### config.mk
export PLATFORM = ihp-sg13g2
export DESIGN_NAME = hazard_scoreboard
export DESIGN_NICKNAME = d
export VERILOG_FILES = /design/src/rtl/hazard_scoreboard.sv
export SDC_FILE = /design/constraint.sdc
export NUM_CORES = 1
export LEC_CHECK = 0
export ABC_AREA = 1
export BUFFER_PORTS_ARGS = -buffer_cell sg13g2_buf_2
export CORE_MARGIN = 20
export CORE_UTILIZATION = 30
export DETAILED_ROUTE_END_ITERATION = 6
export PLACE_DENSITY = 0.55
export SLEW_MARGIN = 20
export SYNTH_ARGS = -nofsm -noshare
export SYNTH_HDL_FRONTEND = slang
export SYNTH_SLANG_ARGS = --single-unit
### constraint.sdc
create_clock -name clk_i -period 3.43 [get_ports clk_i]
set_clock_uncertainty 0.15 [all_clocks]
set_input_delay 0.343 -clock clk_i [delete_from_list [all_inputs] [get_ports clk_i]]
set_output_delay 0.343 -clock clk_i [all_outputs]
set_load 0.005 [all_outputs]
### src/rtl/hazard_scoreboard.sv
// Register-hazard scoreboard for the in-order pipeline, placed beside ID.
// Each architectural register has a countdown counter. The counter holds the
// number of cycles left before that register's pending result can be
// forwarded to an instruction in ID. stall_o drives the PC/IF-ID write-enable
// and the ID/EX bubble mux.
// Optional feature: define HAZARD_PERF_CNT_EN to add the stall_cnt_o
// performance counter.
module hazard_scoreboard #(
  parameter int unsigned REG_ADDR_W         = 5,
  parameter int unsigned LAT_W              = 3,
  parameter bit          ZERO_REG_HARDWIRED = 1'b1
) (
  input  logic                  clk_i,
  input  logic                  rst_i,
  input  logic                  ID_valid_i,
  input  logic [REG_ADDR_W-1:0] ID_rsAddr_i,
  input  logic [REG_ADDR_W-1:0] ID_rtAddr_i,
  input  logic                  ID_rsUsed_i,
  input  logic                  ID_rtUsed_i,
  input  logic                  ID_regWrite_i,
  input  logic [REG_ADDR_W-1:0] ID_wbAddr_i,
  input  logic [LAT_W-1:0]      ID_lat_i,
  input  logic                  flush_i,
  input  logic                  freeze_i,
  output logic                  stall_o,
  output logic                  busy_o
`ifdef HAZARD_PERF_CNT_EN
  ,
  output logic [31:0]           stall_cnt_o
`endif
);

  localparam int unsigned NumRegs = 1 << REG_ADDR_W;

  logic [LAT_W-1:0] cnt_q [NumRegs];
  logic [LAT_W-1:0] cnt_d [NumRegs];

  logic rs_haz;
  logic rt_haz;
  logic issue;

  // Counter minus one, saturating at zero.
  function automatic logic [LAT_W-1:0] dec_sat(input logic [LAT_W-1:0] v);
    return (v == '0) ? '0 : v - LAT_W'(1);
  endfunction

  // Hazard detection against the current counters, and issue qualification.
  always_comb begin
    rs_haz  = ID_rsUsed_i && (cnt_q[ID_rsAddr_i] != '0) &&
              !(ZERO_REG_HARDWIRED && (ID_rsAddr_i == '0));
    rt_haz  = ID_rtUsed_i && (cnt_q[ID_rtAddr_i] != '0) &&
              !(ZERO_REG_HARDWIRED && (ID_rtAddr_i == '0));
    stall_o = ID_valid_i && !flush_i && (rs_haz || rt_haz);
    // A self-dependent instruction is judged on the old counters above, so its
    // own write never feeds back into its stall.
    issue   = ID_valid_i && !stall_o && !flush_i && !freeze_i && ID_regWrite_i &&
              (ID_lat_i != '0) && !(ZERO_REG_HARDWIRED && (ID_wbAddr_i == '0));
  end

  // Next counter values: hold on freeze, else count down and merge a new issue.
  always_comb begin
    for (int r = 0; r < NumRegs; r++) begin
      cnt_d[r] = cnt_q[r];
      if (!freeze_i) begin
        cnt_d[r] = dec_sat(cnt_q[r]);
        // Keep the longer of the pending and new latency so a short WAW write
        // never hides an older, longer one.
        if (issue && (ID_wbAddr_i == REG_ADDR_W'(r)) && (ID_lat_i > dec_sat(cnt_q[r]))) begin
          cnt_d[r] = ID_lat_i;
        end
      end
    end
  end

  // Counter state; reset drops all pending entries immediately.
  always_ff @(posedge clk_i or negedge rst_i) begin
    if (!rst_i) begin
      for (int r = 0; r < NumRegs; r++) begin
        cnt_q[r] <= '0;
      end
    end else begin
      for (int r = 0; r < NumRegs; r++) begin
        cnt_q[r] <= cnt_d[r];
      end
    end
  end

  // Any pending write keeps the scoreboard busy.
  always_comb begin
    busy_o = 1'b0;
    for (int r = 0; r < NumRegs; r++) begin
      busy_o = busy_o | (cnt_q[r] != '0);
    end
  end

`ifdef HAZARD_PERF_CNT_EN
  logic [31:0] stall_cnt_q;

  // Count non-frozen stall cycles, saturating at all-ones.
  always_ff @(posedge clk_i or negedge rst_i) begin
    if (!rst_i) begin
      stall_cnt_q <= '0;
    end else if (stall_o && !freeze_i && (stall_cnt_q != '1)) begin
      stall_cnt_q <= stall_cnt_q + 32'd1;
    end
  end

  assign stall_cnt_o = stall_cnt_q;
`else
  // Performance counter not built.
`endif

endmodule

==> summary.md, run 1 <==
| Metric | Value |
|---|---|
| FMAX | 0.400 GHz |
| Worst vdd ir | 0.0272 V |
| Final #Nets | 1420 |
| Max Cap Violations | 0 |
| Metal3 Use GR | about an eighth |
| Die area | between 0.06 and 0.07 mm² |
| CP cell instances | buf_2, buf_1, nor2_1, nand3_1, nand3_1, nor2_1, nor2_1, nand2_1, a21oi_2, nor2_2, nor3_2, buf_1, buf_1, buf_1, nand2_1, a21oi_1, o21ai_1, nand2_1 |
| Post-synthesis cell type count | 30 |
| RR Endpoint | cnt_q[70]$_DFFE_PN0N_ |
| Power Internal | roughly 0.0025 W |
| Psw | 0.000862 W |
| Max-fanout violation count | 1 |
| Drt pass-1 iters | 4 |
| Biggest register | cnt_q |
| Syn_area_per_cell | 11.3 µm² |
| Top cells by area, synth | dfrbpq_1 31%, nand2_1 16%, nand3_1 9.6%, o21ai_1 6.0%, nor2_1 5.7% |
| Routed Antenna Nets | 0 |
| RSZ-0062 raised after global routing | false |
| Crit. End Element | flip-flop |
| Leakage | ~2100 nW |
| H-tree depth | 4 |
| Core Util, Final | between 30 and 40% |
| Vias per cell | around 6.5 |
| Yosys reg bits | between 90 and 100 |
| Sequential share of the synthesized area | roughly 31% |
| First-pass GRT wire length | between 50000 and 60000 µm |
| FF-to-FF setup slack | a little under 1 ns |
| Boundary Pins | 28 |
| Fraction of layout cells with a size suffix above 1 | between 6 and 7% |
| Most common cell after layout, fill and taps aside | nand2_1 |
| Final Cell Area | 0.0159 mm² |
| Highest-count cells in the layout ignoring fill and taps | 335 x nand2_1, 159 x nand3_1, 134 x inv_1 |
| CP max stage delay | 0.27 ns |
| CTS root buf | buf_8 |
| TritonCTS Buffers | 17 |
| Post-Synthesis Cells | about 1300 |
| CP bufs+invs | 5 |
| DRC errors left | 0 |
| Tap Count | 0 |
| Bufs on Longest Clock Path | 2 |
| Post-route minimum period | roughly 2.5 ns |
| Critical Path AT | about 2.5 ns |
| Failing checks | max-fanout violations |
| PortBufs | 27 |
| Total GRT Usage | 7.22% |
| Post-Route Setup TNS | 0 ns |
| DR vias | between 9000 and 10000 |
| Placement Cell Area | between 0.015 and 0.02 mm² |
| Area grow syn2layout | 5.74% |
| Non-filler cells, final | ~1400 |
| Post-synth top area share | between 30% and 40% |
| Placed instance count | ~1400 |
| Overflow after GRT | 0 |
| CTS tree | built |
| Initial drt markers | 464 |
| Chip width | 264 µm |
| Final hold vios | 0 |
| Initial core utilization | 30.7% |
| N_diodes | 0 |
| Reg2Reg Launch Point | cnt_q[18]$_DFFE_PN0N_ |
| Pwr dens | between 200 and 250 mW/mm² |
| Worst skew pair latency | 0.31 ns |
| Die Y-Extent | around 260 µm |
| Worst-path clk slew | ~0.03 ns |
| Hold EP | cnt_q[4]$_DFFE_PN0N_ |
| Routed len/inst | 27.2 µm |
| Tcrit/Tclk final | between 70 and 80% |
| Worst hold start | freeze_i |
| Antenna violations before repair | 0 |
| Worst Tran Pin Value | between 0.4 and 0.5 ns |
| Setup Crit Path Kind | input port to flip-flop |
| Slew headroom | 83.4% |
| Layout fillers | between 3000 and 4000 |
| Setup Viol. Count Final | 0 |
| CP max FO | 8 |
| CP top delay family | simple AND/OR/NAND/NOR gates |
| Hold depth | 3 |
| HPWL Detailed | between 30000 and 40000 µm |
| Req. time, crit path | approximately 3.5 ns |
| Status | finished, violations left |
| Max Slew Vio Count | 0 |
| Metal4 track demand over resource | 0.212% |
| Biggest regs | cnt_q: 96 flops |
| Std cell rows | 58 |
| Mapped cell area | about 0.015 mm² |
| CP max stage cell | nor2_1 |
| Clock power share | 31.3% |
| GPL Wtd Cong | about 0.50 |
| Max FFs per register | between 90 and 100 |
| Largest net degree at the start of global routing | 17 |
| Synth warn | 1 |
| Reg power frac | between 50% and 60% |
| Post-Route WL | ~38000 µm |
| Grt Metal2 use | approximately 17% |
| Clock Sinks | 96 |
| Vias in the first global route | between 8000 and 9000 |
| Core area | a little under 0.05 mm² |
| Post-CTS Hold Fix Bufs | 0 |
| Hold Slack | around 0.12 ns |
| Worst min-delay path category | input port to flip-flop |
| GR peak layer | Metal2 |
| R2r worst-path depth | 16 |
| Startpoint types | input port |
| Combinational fraction of design power | 18.4% |
| Resize count post-CTS | 0 |
| Total nets after synthesis | approximately 1400 |
| Postcts setup bufs | 0 |
| Switch share | approximately a quarter |
| Worst path most repeated cell | buf_1 |
| Synth area leader | dfrbpq_1 |
synth_stat cells (all sizes together):
cell type and count:
inv 143, o21ai 99, a21o 3, a21oi 93
nand2 344, dfrbpq 96, nand3 159, and2 6
a22oi 23, nor2 136, a221oi 8, nand2b 18
nor3 50, and3 2, buf 76, nor4 5
and4 1, nor2b 5, nand4 58
worst max-delay path by stage:
stage	start	end	slack (ns)	cells past startpoint
after floorplan	ID_rsAddr_i[0]	cnt_q[39]$_DFFE_PN0N_	1.65	18
after global placement	ID_rsAddr_i[1]	cnt_q[70]$_DFFE_PN0N_	0.78	18
after detailed placement	ID_rsAddr_i[1]	cnt_q[70]$_DFFE_PN0N_	0.66	17
after CTS	ID_rsAddr_i[1]	cnt_q[70]$_DFFE_PN0N_	1.00	18
after global routing	ID_rsAddr_i[1]	cnt_q[70]$_DFFE_PN0N_	0.74	17
final	ID_rsAddr_i[1]	cnt_q[70]$_DFFE_PN0N_	0.93	18
power groups by stage:
stage                     registers (W)  logic [W]  clock network [W]
after floorplan                 0.00170   0.000445                  0
after global placement          0.00173   0.000619                  0
after detailed placement        0.00173   0.000618                  0
after CTS                       0.00172   0.000621            0.00108
after global routing            0.00173   0.000701            0.00113
final                           0.00172   0.000626            0.00107
kinds of logic after synthesis:
group	synth area share, %
AOI/OAI and AO/OA	14.3
buffers and inverters	11.1
DFF	31.3
and+or+nand+nor	43.3
metal layers:
layer | share of wire (%) | routed length [µm]
Metal5 | 0 | 0
Metal2 | 49 | 18700
Metal3 | 46 | 17500
Metal4 | 4.2 | 1600
stage by stage:
| stage | setup slack [ns] | total power, W |
|---|---|---|
| floorplan | 1.65 | 0.00215 |
| global placement | 0.776 | 0.00235 |
| detailed placement | 0.656 | 0.00235 |
| CTS | 1.00 | 0.00342 |
| global route | 0.741 | 0.00356 |
| finish | 0.928 | 0.00341 |
layout make-up:
cell class / instances / area, µm² / area share (%)
clock buffer: 17 / 749 / 4.72
inverter: 143 / 806 / 5.07
multi-input combinational: 1010 / 8650 / 54.5
sequential: 96 / 4700 / 29.6
timing repair buffer: 126 / 969 / 6.10
worst min-delay path, cell delays in order:
cell	delay, ns
buf_2	0.10
nand2_1	0.05
nand2_1	0.05
Note: power is estimated with default switching activity, not from simulation.
==> run 2: changes to the inputs <==
- clock period: 3.43 -> 2.32 ns (I/O delays scaled with it)
==> run 2 against run 1 <==
  * The flow still finishes with violations (max-fanout violations)
  * Non-clock buffer count grew 20
  * Clock power is 48% higher
  * Critical path depth fell by 3
==> summary.md, run 2 (synthesis gave the netlist of run 1 again) <==
| Metric | Value |
|---|---|
| Post-Route WL | 38700 µm (+2.5%) |
| Chip width | 264 µm (unchanged) |
| CP max FO | 7 (-1) |
| Vias in the first global route | 8894 (+2.1%) |
| CP top delay family | simple AND/OR/NAND/NOR gates |
| Post-CTS Hold Fix Bufs | 0 (unchanged) |
| CTS root buf | buf_8 |
| Boundary Pins | 28 (unchanged) |
| Most common cell after layout, fill and taps aside | nand2_1 |
| HPWL Detailed | 31000 µm (+1.8%) |
| Initial core utilization | 30.7% (unchanged) |
| Final Cell Area | 0.0161 mm² (+1.3%) |
| Final #Nets | 1440 (+1.4%) |
| CP max stage cell | nor3_1 |
| N_diodes | 0 (unchanged) |
| Layout fillers | 3406 (-0.18%) |
| Pwr dens | 316 mW/mm² (+47%) |
| Clock Sinks | 96 (unchanged) |
| Metal3 wire len | 17600 µm (+0.62%) |
| Placement Cell Area | 0.0153 mm² (+1.3%) |
| Biggest regs | cnt_q: 96 flops |
| Worst skew pair latency | 0.30 ns (about the same) |
| PnR Total Power | 0.00508 W (+49%) |
| Biggest register | cnt_q |
| Max Slew Vio Count | 0 (unchanged) |
| Setup Viol. Count Final | 0 (unchanged) |
| Failing checks | max-fanout violations |
| Pre-CTS setup slack | -0.00464 ns (-0.661 ns) |
| Storage element area | 0.00470 mm² (unchanged) |
| RSZ-0062 raised after global routing | false |
| Max FFs per register | 96 (unchanged) |
| Highest-count cells in the layout ignoring fill and taps | 335 x nand2_1, 159 x nand3_1, 134 x inv_1 |
| TritonCTS Buffers | 17 (unchanged) |
| Worst path most repeated cell | nand2_1 |
| Worst setup path startpoint | cnt_q[18]$_DFFE_PN0N_ |
| Max Cap Violations | 0 (unchanged) |
| Leakage | 2090 nW (-0.59%) |
| Status | finished, violations left |
| Worst min-delay path category | input port to asynchronous set/reset pin |
| WL Metal2 | 18800 µm (+0.74%) |
| Tap Count | 0 (unchanged) |
| Startpoint types | flip-flop |
| First-pass GRT wire length | 58400 µm (+0.68%) |
| CTS tree | built |
| Worst Tran Pin Value | 0.455 ns (+0.0382 ns) |
| Critical Path AT | 2.13 ns (-0.41 ns) |
| Fraction of layout cells with a size suffix above 1 | 7.08% (+0.69 points) |
| Initial drt markers | 525 (+13%) |
| Area grow syn2layout | 7.17% |
| Antenna violations before repair | 0 (unchanged) |
| Req. time, crit path | 2.33 ns (-1.14 ns) |
| Die area | 0.0695 mm² (unchanged) |
| CP bufs+invs | 2 (-3) |
| Placed instance count | 1395 (+1.5%) |
| Worst-path clk slew | 0.03 ns (about the same) |
| Std cell rows | 58 (unchanged) |
| Non-filler cells, final | 1412 (+1.4%) |
| Area occupied by multi-input gates | 0.00866 mm² (+0.13%) |
| Total GRT Usage | 7.32% (+0.10 points) |
| CP cell instances | nor3_1, a21oi_1, nand2_1, nand2_1, nand2_1, nand2_1, a21oi_2, nor2_2, nor3_2, buf_8, buf_1, nand2_1, nand2_1, nand3_1, o21ai_1 |
| Overflow after GRT | 0 (unchanged) |
| Core area | 0.0489 mm² (unchanged) |
| Post-Route Setup TNS | 0 ns (unchanged) |
| Post-route setup slack | 0.204 ns (-0.724 ns) |
| Vias per cell | 6.49 (-0.52%) |
| Bufs on Longest Clock Path | 2 (unchanged) |
| Reg2Reg Launch Point | cnt_q[18]$_DFFE_PN0N_ |
| Routed len/inst | 27.4 µm (+1.0%) |
| Metal4 WL | 2280 µm (+42%) |
| Routed Antenna Nets | 0 (unchanged) |
| GPL Wtd Cong | 0.491 (-0.77%) |
| Drt pass-1 iters | 5 (+1) |
| Max-fanout violation count | 1 (unchanged) |
| PortBufs | 27 (unchanged) |
| Die Y-Extent | 264 µm (unchanged) |
| DR vias | 9162 (+0.91%) |
| Largest net degree at the start of global routing | 17 (unchanged) |
| Postcts setup bufs | 0 (unchanged) |
| Slew headroom | 81.9% (-1.5 points) |
| CP max stage delay | 0.35 ns (+0.08 ns) |
| Post-route minimum period | approximately 2.1 ns |
| Setup Crit Path Kind | flip-flop to flip-flop |
| DRC errors left | 0 (unchanged) |
| FMAX | roughly 0.47 GHz |
| H-tree depth | 4 (unchanged) |
| Tcrit/Tclk final | 91.2% |
| Crit. End Element | flip-flop |
| Final hold vios | 0 (unchanged) |
| Worst vdd ir | 0.00892 V (-67%) |
==> run 2: cell types whose count changed in the layout (fill, tap and decap cells not counted) <==
| cell | before | now |
|---|---|---|
| buf_1 | 96 | 106 |
| buf_2 | 30 | 36 |
| buf_4 | 0 | 2 |
| buf_8 | 1 | 3 |
| nor4_1 | 5 | 4 |
| nor4_2 | 0 | 1 |
==> run 2: per-stage QoR <==
| stage | util [%] | hold WS [ns] |
|---|---|---|
| 2_1_floorplan | - | 0.109 |
| 3_3_place_gp | 31.3 | 0.122 |
| 4_1_cts | 32.9 | 0.0790 |
| 6_report | 32.9 | 0.0811 |
| 5_1_grt | 32.9 | 0.0790 |
| 3_5_place_dp | 31.3 | 0.126 |
==> run 2: power by group <==
group / total (W) / internal [W] / switching [W]
sequential: 0.00254 / 0.00244 / 0.000102
clock: 0.00158 / 0.00103 / 0.000545
combinational: 0.000963 / 0.000308 / 0.000655
total: 0.00508 / 0.00378 / 0.00130
==> run 2: area by class of cell <==
type	instances	area share [%]
multi-input combinational	1010	53.8
sequential	96	29.2
timing repair buffer	146	7.29
inverter	143	5.01
clock buffer	17	4.66
==> run 2: worst paths after layout <==
check                                   endpoint  slack [ns]  cells past startpoint
setup / recovery           cnt_q[62]$_DFFE_PN0N_        0.20                     15
hold / removal             cnt_q[52]$_DFFE_PN0N_        0.08                      1
setup reg to reg           cnt_q[62]$_DFFE_PN0N_        0.20                     15
hold reg to reg            cnt_q[95]$_DFFE_PN0N_        0.13                      2
max in group asynchronous  cnt_q[18]$_DFFE_PN0N_        1.39                      3
min in group clk_i         cnt_q[95]$_DFFE_PN0N_        0.13                      2
==> run 2: what timing repair did <==
| action | 4_1_cts | 5_1_grt |
|---|---|---|
| endpoints found under the hold margin | 0 | 0 |
| resized for setup | 0 | 1 |
| setup endpoints to repair | 0 | 1 |
==> run 2: routing by layer <==
layer | part of all wire, % | track usage [%]
Metal5 | 0.028 | 0
Metal4 | 5.9 | 0.350
Metal3 | 45 | 12.2
Metal2 | 49 | 17.2
==> run 3: changes to the inputs <==
- CELL_PAD_IN_SITES_DETAIL_PLACEMENT: not set -> 1
- CELL_PAD_IN_SITES_GLOBAL_PLACEMENT: not set -> 1
- PLACE_DENSITY: 0.55 -> 0.66
==> run 3 against run 2 <==
  * The run still ends with max-fanout violations unresolved
  * Clock power hardly changed
  * Hold slack lost 0.054 ns
  * Die area did not move
  * Critical path depth is 1 higher
  * Clock-buffer cell count is the same
  * Combinational power is 7% higher
  * Worst setup slack got worse by 0.049 ns
  * Critical path type unchanged
==> summary.md, run 3 (synthesis gave the netlist of run 1 again) <==
| Metric | Value |
|---|---|
| Status | finished, violations left |
| Failing checks | max-fanout violations |
| Pwr dens | 316 mW/mm² (+0.15%) |
| Initial drt markers | 439 (-16%) |
| Boundary Pins | 28 (unchanged) |
| HPWL Detailed | 34100 µm (+9.7%) |
| First-pass GRT wire length | 64300 µm (+9.9%) |
| Antenna violations before repair | 0 (unchanged) |
| Crit. End Element | flip-flop |
| Highest-count cells in the layout ignoring fill and taps | 331 x nand2_1, 159 x nand3_1, 134 x inv_1 |
| PortBufs | 27 (unchanged) |
| CP max FO | 8 (+1) |
| Setup Crit Path Kind | flip-flop to flip-flop |
| Tcrit/Tclk final | 93.3% (+2.1 points) |
| N_diodes | 0 (unchanged) |
| Critical Path AT | 2.20 ns (+0.07 ns) |
| Area occupied by multi-input gates | 0.00871 mm² (+0.59%) |
| Worst min-delay path category | input port to flip-flop |
| Core Util, Final | 33.3% (+0.45 points) |
| Post-route minimum period | 2.17 ns (+0.0495 ns) |
| Vias in the first global route | 9428 (+6.0%) |
| FF-to-FF setup slack | 0.15 ns (-0.05 ns) |
| DRC errors left | 0 (unchanged) |
| Routed len/inst | 29.4 µm (+7.1%) |
| Final #Nets | 1460 (+1.4%) |
| Worst hold start | freeze_i |
| Layout fillers | 3836 (+13%) |
| Biggest regs | cnt_q: 96 flops |
| Std cell rows | 58 (unchanged) |
| Final hold vios | 0 (unchanged) |
| Die area | 0.0695 mm² (unchanged) |
| Leakage | 1950 nW (-6.8%) |
| CTS tree | built |
| Initial core utilization | 30.7% (unchanged) |
| Reg2Reg Launch Point | cnt_q[52]$_DFFE_PN0N_ |
| Post-CTS Hold Fix Bufs | 0 (unchanged) |
| Biggest register | cnt_q |
| Chip width | 264 µm (unchanged) |
| Slew headroom | 86.9% (+5.0 points) |
| Post-Route WL | 42100 µm (+8.6%) |
| CTS root buf | buf_8 |
| Drt pass-1 iters | 5 (unchanged) |
| Worst Tran Pin Value | 0.329 ns (-0.126 ns) |
| Core area | 0.0489 mm² (unchanged) |
| RR Endpoint | cnt_q[76]$_DFFE_PN0N_ |
| Overflow after GRT | 0 (unchanged) |
| Max Cap Violations | 0 (unchanged) |
| Worst skew pair latency | 0.32 ns (+0.02 ns) |
| H-tree depth | 4 (unchanged) |
| Area grow syn2layout | 8.63% |
| Max FFs per register | 96 (unchanged) |
| Placed instance count | 1400 (+0.36%) |
| TritonCTS Buffers | 17 (unchanged) |
| Worst vdd ir | 0.0115 V (+29%) |
| Total GRT Usage | 7.99% (+0.67 points) |
| Hold depth | 3 |
| Largest net degree at the start of global routing | 17 (unchanged) |
| Worst setup path startpoint | cnt_q[52]$_DFFE_PN0N_ |
| Worst-path clk slew | 0.03 ns (about the same) |
| Non-filler cells, final | 1432 (+1.4%) |
| DR vias | 9298 (+1.5%) |
| Tap Count | 0 (unchanged) |
| R2r worst-path depth | 16 (+1) |
| Die Y-Extent | 264 µm (unchanged) |
| Fraction of layout cells with a size suffix above 1 | 8.24% (+1.2 points) |
| Storage element area | 0.00471 mm² (about the same) |
| Clock Sinks | 96 (unchanged) |
| Setup Viol. Count Final | 0 (unchanged) |
| Routed Antenna Nets | 0 (unchanged) |
| Max Slew Vio Count | 0 (unchanged) |
| Most common cell after layout, fill and taps aside | nand2_1 |
| Req. time, crit path | 2.35 ns (+0.02 ns) |
| Bufs on Longest Clock Path | 2 (unchanged) |
| Vias per cell | 6.49 (about the same) |
| FMAX | 0.462 GHz (-2.3%) |
| Hold EP | cnt_q[4]$_DFFE_PN0N_ |
| Max-fanout violation count | 1 (unchanged) |
| GPL Wtd Cong | 0.473 (-3.8%) |
| Startpoint types | flip-flop |
==> run 3: cell types whose count changed in the layout (fill, tap and decap cells not counted), sizes merged <==
| cell | delta |
|---|---|
| buf | +20 |
==> run 3: through the flow <==
stage | TNS [ns] | worst slack (ns) | instance area (µm²) | hold WS [ns] | power [W]
floorplan | 0 | 0.653 | 15000 | 0.109 | 0.00318
global placement | 0 | 0.142 | 15300 | 0.122 | 0.00351
detailed placement | -1.45 | -0.123 | 15300 | 0.142 | 0.00353
CTS | 0 | 0.00721 | 16100 | 0.00777 | 0.00512
global route | -0.0151 | -0.00983 | 16300 | 0.0109 | 0.00540
finish | 0 | 0.155 | 16300 | 0.0268 | 0.00516
==> run 3: worst max-delay path by stage <==
stage,endpoint,cells past startpoint
after global placement,cnt_q[73]$_DFFE_PN0N_,17
final,cnt_q[76]$_DFFE_PN0N_,16
after global routing,cnt_q[51]$_DFFE_PN0N_,19
after detailed placement,cnt_q[5]$_DFFE_PN0N_,18
after CTS,cnt_q[5]$_DFFE_PN0N_,16
after floorplan,cnt_q[39]$_DFFE_PN0N_,18
==> run 3: area by class of cell <==
class / instances / share of cell area (%)
timing repair buffer: 166 / 8.20
clock buffer: 17 / 4.60
sequential: 96 / 28.9
multi-input combinational: 1010 / 53.4
inverter: 143 / 4.94
==> run 3: what timing repair did <==
action,CTS,global route
gates resized for setup,2,19
setup buffers,0,15
pin swaps,0,5
setup endpoints to repair,1,54
==> run 3: metal layers <==
metal	GRT usage, %	vias up	routed length, µm
Metal5	0	-	33
Metal1	-	4716	-
Metal4	0.0812	6	1220
Metal3	12.9	177	19100
Metal2	19.7	4399	21700
==> run 3: worst max-delay path, cell delays in order (launching register included) <==
cell and delay [ns]:
dfrbpq_1 0.22, nor3_1 0.30, nand2_1 0.11, nand3_1 0.07, nand2_1 0.06, nand3_1 0.05, nand2_1 0.06, nand2_1 0.05
nor2_1 0.06, nor3_2 0.17, buf_8 0.12, buf_4 0.12, buf_1 0.17, nand3_1 0.14, nand2_1 0.06, nand3_1 0.09
nand2_1 0.06
==> run 3: report_power, final <==
part	switching, W	internal [W]	total, W
combinational	0.000684	0.000347	0.00103
sequential	0.000111	0.00244	0.00255
clock	0.000541	0.00103	0.00158
